### src/rtl/c_rot_rr_sched_if.sv
// Requester-side bundle for c_rot_rr_sched: request/release inputs, registered
// grant outputs, and debug taps exposing FSM state, priority pointer and hold count.
interface c_rot_rr_sched_if #(
  parameter int num_ports = 8,
  parameter int max_hold  = 16
);
  localparam int IDX_W  = (num_ports > 1) ? $clog2(num_ports) : 1;
  localparam int HOLD_W = (max_hold > 0) ? $clog2(max_hold + 1) : 1;

  // Handshake: a requester holds req[i] high until it sees gnt[i]; ownership
  // lasts while gnt_valid=1 and ends on the edge after release_gnt=1 (sampled
  // only in OWNED with active=1) or on a forced end flagged by timeout.
  logic                   active;
  logic [0:num_ports-1]   req;
  logic                   release_gnt;
  logic [0:num_ports-1]   gnt;
  logic [IDX_W-1:0]       gnt_idx;
  logic                   gnt_valid;
  logic                   timeout;
  logic                   dbg_state;
  logic [IDX_W-1:0]       dbg_prio_ptr;
  logic [HOLD_W-1:0]      dbg_hold_cnt;

  modport master (
    output active, req, release_gnt,
    input  gnt, gnt_idx, gnt_valid, timeout, dbg_state, dbg_prio_ptr, dbg_hold_cnt
  );

  modport slave (
    input  active, req, release_gnt,
    output gnt, gnt_idx, gnt_valid, timeout, dbg_state, dbg_prio_ptr, dbg_hold_cnt
  );
endinterface

### src/rtl/c_rot_rr_sched.sv
// Round-robin scheduler with multi-cycle ownership: rotating-pointer priority,
// registered one-hot grant held until release or hold timeout.
module c_rot_rr_sched #(
  parameter int num_ports = 8,
  parameter int max_hold  = 16
) (
  input  logic               clk,
  input  logic               reset,
  c_rot_rr_sched_if.slave    bus
);
  localparam int IDX_W  = (num_ports > 1) ? $clog2(num_ports) : 1;
  localparam int HOLD_W = (max_hold > 0) ? $clog2(max_hold + 1) : 1;
  localparam logic [HOLD_W-1:0] HOLD_LAST = (max_hold > 0) ? HOLD_W'(max_hold - 1) : '0;
  localparam logic [IDX_W-1:0]  LAST_PORT = IDX_W'(num_ports - 1);

  typedef enum logic {IDLE = 1'b0, OWNED = 1'b1} state_t;

  state_t               state_q, state_d;
  logic [IDX_W-1:0]     prio_ptr, ptr_d;
  logic [IDX_W-1:0]     gnt_idx_q, idx_d;
  logic [HOLD_W-1:0]    hold_cnt, hold_d;
  logic [0:num_ports-1] gnt_q, gnt_d;
  logic                 valid_q, valid_d;
  logic                 timeout_q, timeout_d;

  logic                 hold_expired;
  logic                 end_grant;
  logic [IDX_W-1:0]     next_ptr;
  logic [IDX_W-1:0]     sel_ptr;
  logic                 found;
  logic [IDX_W-1:0]     win;
  int                   cand;

  // On a grant end the search already uses the post-release pointer, so the
  // next owner is granted on the same edge with no idle bubble.
  always_comb begin
    hold_expired = (max_hold > 0) && (hold_cnt == HOLD_LAST);
    end_grant    = (state_q == OWNED) && (bus.release_gnt || hold_expired);
    next_ptr     = (gnt_idx_q == LAST_PORT) ? '0 : gnt_idx_q + IDX_W'(1);
    sel_ptr      = end_grant ? next_ptr : prio_ptr;
    found        = 1'b0;
    win          = '0;
    cand         = 0;
    for (int k = 0; k < num_ports; k++) begin
      cand = int'(sel_ptr) + k;
      if (cand >= num_ports) cand = cand - num_ports;
      if (!found && bus.req[IDX_W'(cand)]) begin
        found = 1'b1;
        win   = IDX_W'(cand);
      end
    end
  end

  always_comb begin
    state_d   = state_q;
    ptr_d     = prio_ptr;
    idx_d     = gnt_idx_q;
    hold_d    = hold_cnt;
    gnt_d     = gnt_q;
    valid_d   = valid_q;
    timeout_d = 1'b0;
    case (state_q)
      IDLE: begin
        if (found) begin
          state_d    = OWNED;
          idx_d      = win;
          gnt_d      = '0;
          gnt_d[win] = 1'b1;
          valid_d    = 1'b1;
          hold_d     = '0;
        end
      end
      OWNED: begin
        if (end_grant) begin
          ptr_d     = next_ptr;
          timeout_d = !bus.release_gnt;
          hold_d    = '0;
          if (found) begin
            idx_d      = win;
            gnt_d      = '0;
            gnt_d[win] = 1'b1;
          end else begin
            state_d = IDLE;
            gnt_d   = '0;
            valid_d = 1'b0;
          end
        end else if (hold_cnt != '1) begin
          hold_d = hold_cnt + HOLD_W'(1);
        end
      end
      default: state_d = IDLE;
    endcase
  end

  always_ff @(posedge clk or posedge reset) begin
    if (reset) begin
      state_q   <= IDLE;
      prio_ptr  <= '0;
      gnt_idx_q <= '0;
      hold_cnt  <= '0;
      gnt_q     <= '0;
      valid_q   <= 1'b0;
      timeout_q <= 1'b0;
    end else if (bus.active) begin
      state_q   <= state_d;
      prio_ptr  <= ptr_d;
      gnt_idx_q <= idx_d;
      hold_cnt  <= hold_d;
      gnt_q     <= gnt_d;
      valid_q   <= valid_d;
      timeout_q <= timeout_d;
    end
  end

  assign bus.gnt          = gnt_q;
  assign bus.gnt_idx      = gnt_idx_q;
  assign bus.gnt_valid    = valid_q;
  assign bus.timeout      = timeout_q;
  assign bus.dbg_state    = (state_q == OWNED);
  assign bus.dbg_prio_ptr = prio_ptr;
  assign bus.dbg_hold_cnt = hold_cnt;
endmodule

### src/flat_wrapper.sv
// flat-port wrapper written by rule: the top's interface ports become plain ports
module c_rot_rr_sched_flat 
#(
  parameter int num_ports = 8,
  parameter int max_hold  = 16
)
  (clk, reset, bus_active, bus_req, bus_release_gnt, bus_gnt, bus_gnt_idx, bus_gnt_valid, bus_timeout, bus_dbg_state, bus_dbg_prio_ptr, bus_dbg_hold_cnt);
  c_rot_rr_sched_if #(.num_ports(num_ports), .max_hold(max_hold)) bus_i ();
  input  logic clk;
  input  logic reset;
  input wire logic [$bits(bus_i.active)-1:0] bus_active;
  input wire logic [$bits(bus_i.req)-1:0] bus_req;
  input wire logic [$bits(bus_i.release_gnt)-1:0] bus_release_gnt;
  output wire logic [$bits(bus_i.gnt)-1:0] bus_gnt;
  output wire logic [$bits(bus_i.gnt_idx)-1:0] bus_gnt_idx;
  output wire logic [$bits(bus_i.gnt_valid)-1:0] bus_gnt_valid;
  output wire logic [$bits(bus_i.timeout)-1:0] bus_timeout;
  output wire logic [$bits(bus_i.dbg_state)-1:0] bus_dbg_state;
  output wire logic [$bits(bus_i.dbg_prio_ptr)-1:0] bus_dbg_prio_ptr;
  output wire logic [$bits(bus_i.dbg_hold_cnt)-1:0] bus_dbg_hold_cnt;
  assign bus_i.active = bus_active;
  assign bus_i.req = bus_req;
  assign bus_i.release_gnt = bus_release_gnt;
  assign bus_gnt = bus_i.gnt;
  assign bus_gnt_idx = bus_i.gnt_idx;
  assign bus_gnt_valid = bus_i.gnt_valid;
  assign bus_timeout = bus_i.timeout;
  assign bus_dbg_state = bus_i.dbg_state;
  assign bus_dbg_prio_ptr = bus_i.dbg_prio_ptr;
  assign bus_dbg_hold_cnt = bus_i.dbg_hold_cnt;
  c_rot_rr_sched #(.num_ports(num_ports), .max_hold(max_hold)) u_core (.clk(clk), .reset(reset), .bus(bus_i));
endmodule
### config.mk
export PLATFORM = asap7
export DESIGN_NAME = c_rot_rr_sched_flat
export DESIGN_NICKNAME = d
export VERILOG_FILES = /design/src/rtl/c_rot_rr_sched_if.sv /design/src/rtl/c_rot_rr_sched.sv /design/src/flat_wrapper.sv
export SDC_FILE = /design/constraint.sdc
export NUM_CORES = 1
export LEC_CHECK = 0
export ABC_AREA = 1
export BUFFER_PORTS_ARGS = -buffer_cell BUFx4_ASAP7_75t_R
export CAP_MARGIN = 20
export CORE_ASPECT_RATIO = 0.6
export CORE_MARGIN = 2
export CORE_UTILIZATION = 40
export CORNER = TC
export DETAILED_ROUTE_END_ITERATION = 8
export REMOVE_ABC_BUFFERS = 1
export SYNTH_ARGS = -nofsm -noshare
export SYNTH_HDL_FRONTEND = slang
export SYNTH_SLANG_ARGS = --single-unit
### constraint.sdc
# times in ps, capacitances in fF
create_clock -name clk -period 720 [get_ports clk]
set_input_delay 36 -clock clk [delete_from_list [all_inputs] [get_ports clk]]
set_output_delay 36 -clock clk [all_outputs]
set_load 10 [all_outputs]
# Yosys cells after proc, flatten, opt, wreduce, memory -nomap -nowiden
# Index checks and enable logic that the tools add are counted.
[totals]
ff_bits = 22
inputBits = 12
output_inout_bits = 22
word_cells = 154
[classes]
add_sub_neg = 17
n_lt_le_gt_ge = 18
eq_ne = 7
n_mux = 72
n_bitwise = 10
n_reduce_logical = 23
[op_table]
columns = ["op", "count"]
rows = [
  ["3-bit two-way mux", 20],
  ["3-bit by 4-bit >= comparator with 1-bit output (second input constant)", 9],
  ["4-bit >= comparator (second input constant)", 8],
  ["1-bit two-way mux", 32],
  ["1-bit binary-select mux with 3-bit select", 8],
  ["8-bit two-way mux", 3],
  ["3-bit inverter", 8],
  ["3-bit by 1-bit subtractor with 3-bit output (second input constant)", 8],
  ["3-bit by 3-bit adder with 4-bit output (second input constant)", 4],
  ["8-bit case mux with 2 select lines", 1],
  ["5-bit two-way mux", 3],
  ["5-bit case mux with 2 select lines", 1],
  ["1-bit logical AND", 9],
  ["3-bit by 2-bit adder with 4-bit output (second input constant)", 2],
  ["1-bit logical NOT", 8],
  ["3-bit case mux with 2 select lines", 1],
  ["3-bit AND reduction", 2],
  ["5-bit by 1-bit adder with 5-bit output (second input constant)", 1],
  ["5-bit by 4-bit equality test with 1-bit output (second input constant)", 1],
  ["5-bit inequality test (second input constant)", 1],
  ["3-bit by 1-bit adder with 4-bit output (second input constant)", 1],
  ["4-bit by 1-bit less-than comparator with 1-bit output (second input constant)", 1],
  ["2-bit inequality test (second input constant)", 2],
  ["3-bit inverter with 4-bit output", 1],
  ["10 further kinds", 12],
]

# Depth between registers and ports, before layout
# Gate-level depths: netlist of the first run.
[depth]
ltp_word = 40
depth_mapped = 19
ltp_nobuf = 19

# Worst setup path before layout of the first run
# No wires, ideal clock.
[synth_timing]
kind = "register to register"
startpoint = "register u_core.hold_cnt[0], in the netlist u_core.bus.dbg_hold_cnt[0]"
endpoint = "register u_core.gnt_q (netlist bit u_core.bus.gnt[1])"
setup_time_ps = 28.6
arrival_time_ps = 527.9
t_required_ps = 691.4
path_slack_ps = 163.4
path_stages_with_launch = 19
path_buffers = 0
period_less_slack_ps = 556.6
cell_sequence = "DFFASRHQNx1 > NOR2x2 > AND2x2 > AOI21x1 > OAI21x1 > NAND2x2 > XOR2x2 > NAND2x2 > AOI21x1 > OAI21x1 > NOR2x2 > NAND3x2 > NOR2x2 > NAND2x2 > OAI21x1 > NAND2x2 > INVx6 > OAI21x1 > OAI21x1"
[synth_via]
elab_chain_cells = 40
word_cells_on_any_way = 110
classes_between = "add/sub (15); order compare (10); eq/ne (3); mux (55); bitwise (9); reduce/logical (18)"
[synth_rtl]
columns = ["element", "line", "text"]
rows = [
  ["start: declaration", "c_rot_rr_sched.sv:21", "logic [HOLD_W-1:0] hold_cnt, hold_d;"],
  ["start signal: assignment", "c_rot_rr_sched.sv:108", "hold_cnt <= hold_d;"],
  ["5-bit by 4-bit equality test with 1-bit output (*)", "c_rot_rr_sched.sv:37", "hold_expired = (max_hold > 0) && (hold_cnt == HOLD_LAST);"],
  ["1-bit logical OR (*)", "c_rot_rr_sched.sv:38", "end_grant = (state_q == OWNED) && (bus.release_gnt || hold_expired);"],
  ["1-bit logical AND (*)", "c_rot_rr_sched.sv:38", ""],
  ["parallel branches: the longest is 37 deep, another holds 3-bit by 1-bit adder with 4-bit output", "n/a", ""],
  ["end signal: assignment", "c_rot_rr_sched.sv:109", "gnt_q <= gnt_d;"],
  ["end: declaration", "c_rot_rr_sched.sv:22", "logic [0:num_ports-1] gnt_q, gnt_d;"],
]
# Mark *: on every way between the ends. The select of a mux whose other input is x is not followed.
# A chain may end at the register's enable or synchronous reset.

# Final worst setup path of the first run
[layout_timing]
startpoint = "register u_core.hold_cnt[0], in the netlist u_core.bus.dbg_hold_cnt[0]"
endpoint = "register u_core.gnt_q (netlist bit u_core.bus.gnt[2])"
# Same word-level chain as after synthesis.

==> results of run 1 <==
## power groups by stage
stage | Sequential [mW] | Combinational (mW) | Clock (mW)
2_1_floorplan | 0.0506 | 0.332 | 0
3_3_place_gp | 0.0511 | 0.383 | 0
3_5_place_dp | 0.0513 | 0.382 | 0
4_1_cts | 0.0503 | 0.384 | 0.0193
5_1_grt | 0.0509 | 0.399 | 0.0201
6_report | 0.0502 | 0.382 | 0.0186
## logic make-up (layout without fill, tap and decap cells)
| logic type | Yosys count | count (layout) | synth area share (%) |
|---|---|---|---|
| XOR/XNOR | 9 | 9 | 4.20 |
| buffers and inverters | 52 | 87 | 7.85 |
| other | 1 | 22 | 0.127 |
| AND/OR/NAND/NOR | 108 | 108 | 33.4 |
| flip-flops | 22 | 22 | 24.3 |
| AO/OA/AOI/OAI | 91 | 91 | 30.2 |
## worst min-delay path by stage
stage | end | depth (start not counted) | from | slack, ps
global placement | u_core.bus.gnt_valid | 1 | u_core.bus.gnt_valid | 59
finish | u_core.bus.dbg_state | 3 | bus_active | 15
detailed placement | u_core.bus.gnt_valid | 1 | u_core.bus.gnt_valid | 60
floorplan | u_core.bus.dbg_state | 2 | bus_active | 45
CTS | u_core.bus.dbg_state | 3 | bus_active | 14
global route | u_core.bus.dbg_state | 3 | bus_active | 15
## layout make-up
class	count	area [µm²]	share of cell area, %
inverter	50	2.29	5.71
tie	22	0.962	2.40
timing repair buffer	34	3.46	8.62
sequential	22	8.34	20.8
multi-input combinational	208	23.3	58.1
clock buffer	3	0.306	0.764
tap	50	1.46	3.64
## routing by layer
| metal | global-route usage [%] | wire length [µm] | up-vias |
|---|---|---|---|
| M6 | 0 | 0 | 0 |
| M2 | 14.7 | 371 | 1386 |
| M4 | 1.87 | 82 | 21 |
| M5 | 0.674 | 18 | 0 |
| M3 | 7.85 | 280 | 141 |
| M1 | - | - | 1006 |
| M7 | 0 | 0 | - |
## synthesized netlist by cell type
| cell | instances |
|---|---|
| INVx1 | 47 |
| OAI21x1 | 41 |
| AOI21x1 | 36 |
| NAND2x1 | 36 |
| NOR2x1 | 29 |
| DFFASRHQNx1 | 22 |
| NAND3x1 | 13 |
| XOR2x2 | 9 |
| AND3x1 | 8 |
| AO21x1 | 8 |
| AND2x2 | 6 |
| NAND2x2 | 5 |
| NOR2x2 | 4 |
| OA21x2 | 3 |
| OR3x1 | 3 |
| INVx2 | 2 |
| NAND3x2 | 2 |
| AND2x4 | 1 |
| AO32x1 | 1 |
| BUFx12f | 1 |
| BUFx6f | 1 |
| INVx6 | 1 |
| NOR3x1 | 1 |
| OA211x2 | 1 |
| OAI22x1 | 1 |
| TIEHIx1 | 1 |
## state kept, by name, indices dropped and copies added, names as in the netlist
signal	flops
u_core.bus.dbg_hold_cnt	5
u_core.bus.dbg_prio_ptr	3
u_core.bus.dbg_state	1
u_core.bus.gnt	8
u_core.bus.gnt_idx	3
u_core.bus.gnt_valid	1
u_core.bus.timeout	1
## critical path, delay by kind of cell, from the launching register on
| family | cells | cell delay (ps) |
|---|---|---|
| compound gates | 7 | 189 |
| xor+xnor | 1 | 48 |
| flops | 1 | 85 |
| buf+inv | 1 | 20 |
| simple gates | 9 | 251 |
==> run_results.csv, run 1 <==
group,metric,value,unit
placed_design,place_inst,386,
global_routing,grt_usage,5.16,%
detailed_routing,first_iter_violations,56,
synthesis,avgSynthCellArea,0.121,µm²
setup_path,required,767,ps
detailed_routing,ant_nets,0,
setup_path,critPathLaunchType,"flop",
placed_design,portBuffers,33,
setup_path,cp-endpoint,"u_core.bus.gnt[2]",
cells_and_area,num_antenna_cells,0,
placed_design,gp_congestion,0.545,
power_and_ir_drop,p_int,171,µW
setup_path,r2r-start,"u_core.bus.dbg_hold_cnt[0]",
cells_and_area,layout_commonest_cell,"INVx1",
power_and_ir_drop,power,451,µW
synthesis,synthCells,283,
detailed_routing,dr.pass1.iters,2,
cts,cts_setup_buffers,0,
cts,ctsResizeCount,0,
floorplan,die_w,16.0,µm
setup_path,reg2reg_to,"u_core.bus.gnt[2]",
timing,slew_violations,0,
synthesis,syn_area,34.4,µm²
power_and_ir_drop,vdd_drop_max,2340,µV
global_routing,grt_max_degree,23,
setup_path,cp-end-kind,"flop",
detailed_routing,vias,2554,
cts,clk_pin_slew_worst_paths,25,ps
timing,setup_viol,0,
cells_and_area,drive_gt1_share,20.9,%
floorplan,coreArea,80.2,µm²
setup_path,slowest_delay,85,ps
power_and_ir_drop,pwr-share-clk,4.1,%
setup_path,r2r_cells,18,
timing,setup_slack,109,ps
global_routing,overflow,0,
setup_path,r2r_setup_slack,109,ps
synthesis,synth_cell_types,26,
timing,tns,0,ps
power_and_ir_drop,powerDensity,11300,nW/µm²
timing,fin_crit_sh,84.9,%
synthesis,ys_ff_latch,22,
power_and_ir_drop,netSwitchingPower,280,µW
placed_design,pre_cts_ws,116,ps
job,drv_cap,0,
synthesis,yosys-top-cells-area,"DFFASRHQNx1 (24%), OAI21x1 (14%), AOI21x1 (12%)",
setup_path,crit_path_cell_trace,"NOR2x2, AND2x2, AOI21x1, OAI21x1, NAND2x2, XOR2x2, NAND2x1, AOI21x1, OAI21x1, NOR2x2, NAND3x2, NOR2x2, NAND2x2, OAI21x1, NAND2x2, INVx6, OAI21x1, OAI21x1",
setup_path,worst_ep_arrival_time,659,ps
detailed_routing,drc_errors,0,
detailed_routing,routed_via_density,6.57,
cts,cts_tree,"built",
cts,cts_root_buf,"BUFx4",
power_and_ir_drop,seqPwrFrac,11.1,%
timing,tightest_slew,199,ps
timing,holdWs,14.6,ps
power_and_ir_drop,p_sw_share,62.2,%
cts,clkSinkCount,22,
cells_and_area,layout.cells.non_filler,389,
setup_path,startpoint,"u_core.bus.dbg_hold_cnt[0]",
global_routing,grt_pass1_vias,2222,
global_routing,grt_pass1_wl,1200,µm
synthesis,yosys_warnings,1,
detailed_routing,wl_per_cell,1.93,µm
synthesis,synthDominantCellAreaShare,24.3,%
setup_path,criticalPathCategory,"flop to flop",
power_and_ir_drop,leakage,28.7,nW
cts,clock_latency,55,ps
detailed_routing,routed_wl,752,µm
placed_design,hpwl,638,µm
setup_path,crit_top_cell,"OAI21x1",
timing,clock_skew,4.48,ps
floorplan,die_area,178,µm²
floorplan,start_util,42.8,%
cells_and_area,final_area,40.1,µm²
cts,cts_made_buffers,3,
placed_design,placed_area,39.8,µm²
cts,ctsHtreeMaxLevel,1,
cells_and_area,fin_nets,353,
synthesis,synth-seq-area-share,24.3,%
cts,clock_path_buffers,2,
setup_path,cp_slowest_cell,"DFFASRHQNx1",
cts,hold_buffers,0,
power_and_ir_drop,power.share.combinational,84.8,%
floorplan,die_y,11.2,µm
floorplan,io_pins,34,
cells_and_area,final_cell_mix,"INVx1 (47), OAI21x1 (41), NAND2x1 (36), AOI21x1 (36), BUFx4 (36)",
timing,period_minus_slack,611,ps
outcome,outcome,"complete, no violations",
cells_and_area,areaGrowthSynthToFinish,16.7,%
timing,hold_violations,0,
timing,relSlewSlack,37.7,%
setup_path,cp_max_fo,9,
timing,clock.fmax,1640,MHz
cells_and_area,fin_util,50.0,%
cells_and_area,nFillCells,462,
synthesis,synth_top_cell_by_area,"DFFASRHQNx1",
timing,grt_setup_unrepaired,"false",
hold_path,min_path_type,"input port to flop",
floorplan,num_rows,25,
Note: power is estimated with default switching activity, not from simulation.
==> run 2: changes to the inputs <==
clock period = 545 ps   (was 720 ps; I/O delays follow)
==> run_results.csv, run 2 (synthesized netlist as in run 1, its figures left out) <==
group,metric,value,unit
cells_and_area,fin_nets,382,
floorplan,die_w,16.0,µm
cells_and_area,areaGrowthSynthToFinish,24.7,%
timing,slew_violations,0,
detailed_routing,vias,2740,
power_and_ir_drop,power.share.combinational,85.9,%
setup_path,criticalPathCategory,"flop to flop",
placed_design,pre_cts_ws,1.07,ps
setup_path,slowest_delay,70,ps
timing,hold_violations,0,
setup_path,cp_top_family,"simple AND/OR/NAND/NOR gates",
timing,setup_viol,0,
timing,fin_crit_sh,96.8,%
cts,clk_pin_slew_worst_paths,24,ps
timing,tightest_slew,195,ps
global_routing,busiest_layer,"M2",
placed_design,portBuffers,33,
cells_and_area,layout_commonest_cell,"INVx1",
detailed_routing,dr.pass1.iters,2,
detailed_routing,routed_wl,767,µm
cts,clock_path_buffers,2,
detailed_routing,first_iter_violations,51,
global_routing,grt_pass1_vias,2299,
global_routing,grt_max_degree,23,
floorplan,die_area,178,µm²
power_and_ir_drop,powerDensity,14800,nW/µm²
job,drv_cap,0,
power_and_ir_drop,p_int,259,µW
power_and_ir_drop,vdd_drop_max,3770,µV
cts,hold_buffers,0,
detailed_routing,wl_per_cell,1.83,µm
setup_path,critPathLaunchType,"flop",
outcome,outcome,"complete, no violations",
timing,grt_setup_unrepaired,"false",
cts,cts_root_buf,"BUFx4",
global_routing,grt_pass1_wl,1200,µm
setup_path,cp_slowest_cell,"DFFASRHQNx1",
timing,clock_skew,2.87,ps
detailed_routing,drc_errors,0,
floorplan,num_rows,25,
cells_and_area,drive_gt1_share,27.4,%
timing,period_minus_slack,528,ps
global_routing,use_m4,2.13,%
setup_path,required,583,ps
power_and_ir_drop,seqPwrFrac,10.2,%
cts,ctsHtreeMaxLevel,1,
global_routing,m3_usage,7.85,%
power_and_ir_drop,netSwitchingPower,378,µW
power_and_ir_drop,leakage,33.0,nW
timing,relSlewSlack,39.1,%
setup_path,cp-end-kind,"flop",
global_routing,overflow,0,
global_routing,grt.m2_usage,14.3,%
power_and_ir_drop,p_sw_share,59.4,%
setup_path,worst_ep_arrival_time,566,ps
timing,clock.fmax,1890,MHz
setup_path,cp_max_fo,6,
detailed_routing,ant_nets,0,
global_routing,grt_usage,5.14,%
cts,clkSinkCount,22,
cts,cts_tree,"built",
timing,setup_slack,17.2,ps
floorplan,die_y,11.2,µm
floorplan,start_util,42.8,%
setup_path,crit_path_cell_trace,"NOR2x2, AND2x2, AOI21x1, OAI21x1, NAND2x2, XOR2x2, NAND2x1, AOI21x1, OAI21x1, NOR2x2, NAND3x2, NOR2x2, NAND2x2, OAI21x1, NAND2x2, BUFx3, NAND3x1, OAI21x1",
setup_path,path_buf_inv,1,
cts,clock_latency,54,ps
floorplan,io_pins,34,
cells_and_area,nFillCells,456,
cells_and_area,num_antenna_cells,0,
hold_path,min_path_type,"input port to flop",
placed_design,hpwl,634,µm
cells_and_area,final_cell_mix,"INVx1 (47), OAI21x1 (41), AOI21x1 (36), BUFx4 (36), NAND2x1 (35)",
setup_path,crit_top_cell,"OAI21x1",
detailed_routing,routed_via_density,6.56,
placed_design,gp_congestion,0.560,
cts,cts_made_buffers,3,
power_and_ir_drop,power,636,µW
floorplan,coreArea,80.2,µm²
power_and_ir_drop,pwr-share-clk,3.9,%
cells_and_area,largest_reg_flops,8,
run 2: area by class of cell:
type	instances	area (µm²)	share of cell area, %
Multi-Input combinational cell	208	23.3	54.4
Sequential cell	22	8.34	19.5
Timing Repair Buffer	63	6.17	14.4
Inverter	50	2.29	5.34
Tap cell	50	1.46	3.40
Tie cell	22	0.962	2.25
Clock buffer	3	0.306	0.715
run 2: repair_timing:
item,4_1_cts,5_1_grt
pin swaps,2,8
setup endpoints to repair,8,12
resized for setup,0,3
setup buffers,4,9
run 2: metrics by stage:
| step | instance area (µm²) | TNS (ps) | hold slack, ps | util, % | instances |
|---|---|---|---|---|---|
| 2_1_floorplan | 34.9 | -383 | 36.7 | - | 302 |
| 3_3_place_gp | 41.2 | 0 | 56.9 | 51.4 | 402 |
| 3_5_place_dp | 41.2 | 0 | 56.7 | 51.4 | 402 |
| 4_1_cts | 41.9 | 0 | 8.21 | 52.3 | 409 |
| 5_1_grt | 42.9 | 0 | 5.93 | 53.4 | 418 |
| 6_report | 42.9 | 0 | 7.20 | 53.4 | 418 |
run 2: tightest hold or removal path: stages:
cell,delay (ps)
BUFx4,24
OAI21x1,14
OAI22x1,11
run 2: power groups by stage:
stage	Sequential [mW]	Clock (mW)	Combinational, mW
finish	0.0651	0.0247	0.546
global route	0.0659	0.0265	0.570
CTS	0.0652	0.0250	0.527
detailed placement	0.0663	0	0.523
global placement	0.0665	0	0.525
floorplan	0.0669	0	0.438
run 2: final timing paths:
kind,startpoint,to,slack (ps),depth (start not counted)
max,u_core.bus.dbg_hold_cnt[1],u_core.bus.dbg_hold_cnt[3],17,18
min,bus_active,u_core.bus.gnt_valid,7,3
max reg2reg,u_core.bus.dbg_hold_cnt[1],u_core.bus.dbg_hold_cnt[3],17,18
min reg2reg,u_core.bus.gnt_valid,u_core.bus.gnt_valid,57,1
max in group asynchronous,reset,u_core.bus.dbg_prio_ptr[2],486,2
min in group asynchronous,reset,u_core.bus.gnt[6],23,2
run 2: metal layers:
metal / up-vias / routed length, µm / share of wire [%]
M5: 0 / 14 / 1.8
M1: 1064 / - / -
M7: - / 0 / 0
M4: 23 / 91 / 12
M6: 0 / 0 / 0
M2: 1483 / 359 / 47
M3: 170 / 301 / 39
==> run 3: changes to the inputs <==
CTS_BUF_LIST = BUFx8_ASAP7_75t_R BUFx16f_ASAP7_75t_R   (was default)
MAX_ROUTING_LAYER = M5   (was default)
clock period = 610 ps   (was 545 ps; I/O delays follow)
==> run_results.csv, run 3 (synthesized netlist as in run 1, its figures left out) <==
group,metric,value,unit
power_and_ir_drop,p_int,214,µW
timing,hold_violations,0,
cells_and_area,largest_reg_flops,8,
power_and_ir_drop,seqPwrFrac,10.8,%
timing,tns,0,ps
timing,setup_viol,0,
detailed_routing,wl_per_cell,1.83,µm
cells_and_area,fin_nets,360,
detailed_routing,first_iter_violations,30,
cts,clkSinkCount,22,
setup_path,cp-end-kind,"flop",
setup_path,cp_max_fo,9,
floorplan,start_util,42.8,%
cells_and_area,areaGrowthSynthToFinish,19.3,%
cts,cts_root_buf,"BUFx8",
setup_path,worst_ep_arrival_time,625,ps
setup_path,criticalPathCategory,"flop to flop",
floorplan,die_area,178,µm²
global_routing,grt_max_degree,23,
cts,hold_buffers,0,
timing,slew_violations,0,
power_and_ir_drop,vdd_drop_max,2780,µV
power_and_ir_drop,powerDensity,13300,nW/µm²
cts,ctsHtreeMaxLevel,1,
placed_design,hpwl,627,µm
power_and_ir_drop,netSwitchingPower,330,µW
detailed_routing,dr.pass1.iters,3,
placed_design,gp_congestion,0.618,
global_routing,grt_pass1_wl,1150,µm
cts,cts_setup_buffers,0,
detailed_routing,vias,2549,
timing,clock.fmax,1710,MHz
timing,holdWs,19.0,ps
timing,grt_setup_unrepaired,"false",
floorplan,num_rows,25,
global_routing,grt_usage,6.53,%
cts,cts_tree,"built",
power_and_ir_drop,leakage,30.2,nW
detailed_routing,ant_nets,0,
floorplan,die_y,11.2,µm
floorplan,coreArea,80.2,µm²
cts,clock_latency,47,ps
cells_and_area,num_antenna_cells,0,
cts,clock_path_buffers,2,
power_and_ir_drop,p_sw_share,60.7,%
power_and_ir_drop,power.share.combinational,83.3,%
outcome,outcome,"complete, no violations",
cells_and_area,drive_gt1_share,22.8,%
cts,clk_pin_slew_worst_paths,17,ps
timing,clock_skew,2.66,ps
cells_and_area,final_cell_mix,"INVx1 (47), OAI21x1 (41), NAND2x1 (36), AOI21x1 (36), BUFx4 (33)",
setup_path,critPathLaunchType,"flop",
placed_design,portBuffers,33,
timing,relSlewSlack,39.0,%
detailed_routing,routed_via_density,6.42,
timing,tightest_slew,195,ps
detailed_routing,drc_errors,0,
setup_path,required,652,ps
cells_and_area,layout_commonest_cell,"INVx1",
power_and_ir_drop,pwr-share-clk,5.9,%
cts,ctsResizeCount,0,
timing,fin_crit_sh,95.6,%
hold_path,min_path_type,"input port to flop",
floorplan,io_pins,34,
global_routing,overflow,0,
setup_path,r2r_setup_slack,27,ps
detailed_routing,routed_wl,728,µm
global_routing,grt_pass1_vias,2238,
timing,period_minus_slack,583,ps
cts,cts_made_buffers,3,
floorplan,die_w,16.0,µm
job,drv_cap,0,
run 3: worst paths after layout:
check                                                 from                    endpoint  depth (start not counted)
worst min register to register        u_core.bus.gnt_valid        u_core.bus.gnt_valid                          1
worst min-delay path                            bus_active        u_core.bus.dbg_state                          3
min in group asynchronous                            reset           u_core.bus.gnt[6]                          2
worst max register to register  u_core.bus.dbg_hold_cnt[2]           u_core.bus.gnt[0]                         19
max in group asynchronous                            reset  u_core.bus.dbg_prio_ptr[2]                          2
worst max-delay path            u_core.bus.dbg_hold_cnt[2]           u_core.bus.gnt[0]                         19
run 3: critical path, cell delays in order (launching register included):
cell,delay [ps]
DFFASRHQNx1,74
NOR2x1,22
NAND2x1,13
OAI21x1,46
NAND3x1,51
BUFx3,37
AOI21x1,13
NOR2x1,22
NAND2x1,24
AOI21x1,22
OAI21x1,33
NOR2x2,26
NAND3x2,25
NOR2x2,21
NAND2x2,16
OAI21x1,27
NAND2x2,41
INVx6,20
OAI21x1,19
OAI21x1,17
run 3: metal layers:
| metal | GRT usage, % | wire length, µm | up-vias |
|---|---|---|---|
| M1 | - | - | 1022 |
| M2 | 13.8 | 363 | 1392 |
| M3 | 7.37 | 273 | 110 |
| M4 | 2.09 | 65 | 25 |
| M5 | 1.30 | 25 | 0 |
| M6 | - | 0 | 0 |
| M7 | - | 0 | - |
run 3: power by group through the flow:
stage               Sequential, mW  Combinational, mW  Clock [mW]
floorplan                   0.0597              0.391           0
global placement            0.0594              0.454           0
detailed placement          0.0595              0.454           0
CTS                         0.0586              0.455      0.0328
global route                0.0590              0.476      0.0345
finish                      0.0585              0.454      0.0322
run 3: layout make-up:
type                    count  area [µm²]
clock inverters             1      0.0729
fillers                   476        39.2
inverters                  50        2.29
tie cells                  22       0.962
repair buffers             41        4.07
flip-flops and latches     22        8.34
clock buffers               3       0.525
well taps                  50        1.46
multi-input cells         208        23.3
run 3: through the flow:
stage	cell area [µm²]	worst slack [ps]	cells	utilization [%]	power, mW
after global placement	40.4	35.3	393	50.4	0.513
after CTS	41.0	28.1	397	51.1	0.547
after floorplan	34.9	34.4	302	-	0.451
after detailed placement	40.4	31.0	393	50.4	0.513
final	41.0	26.7	397	51.1	0.544
after global routing	41.0	2.20	397	51.1	0.569
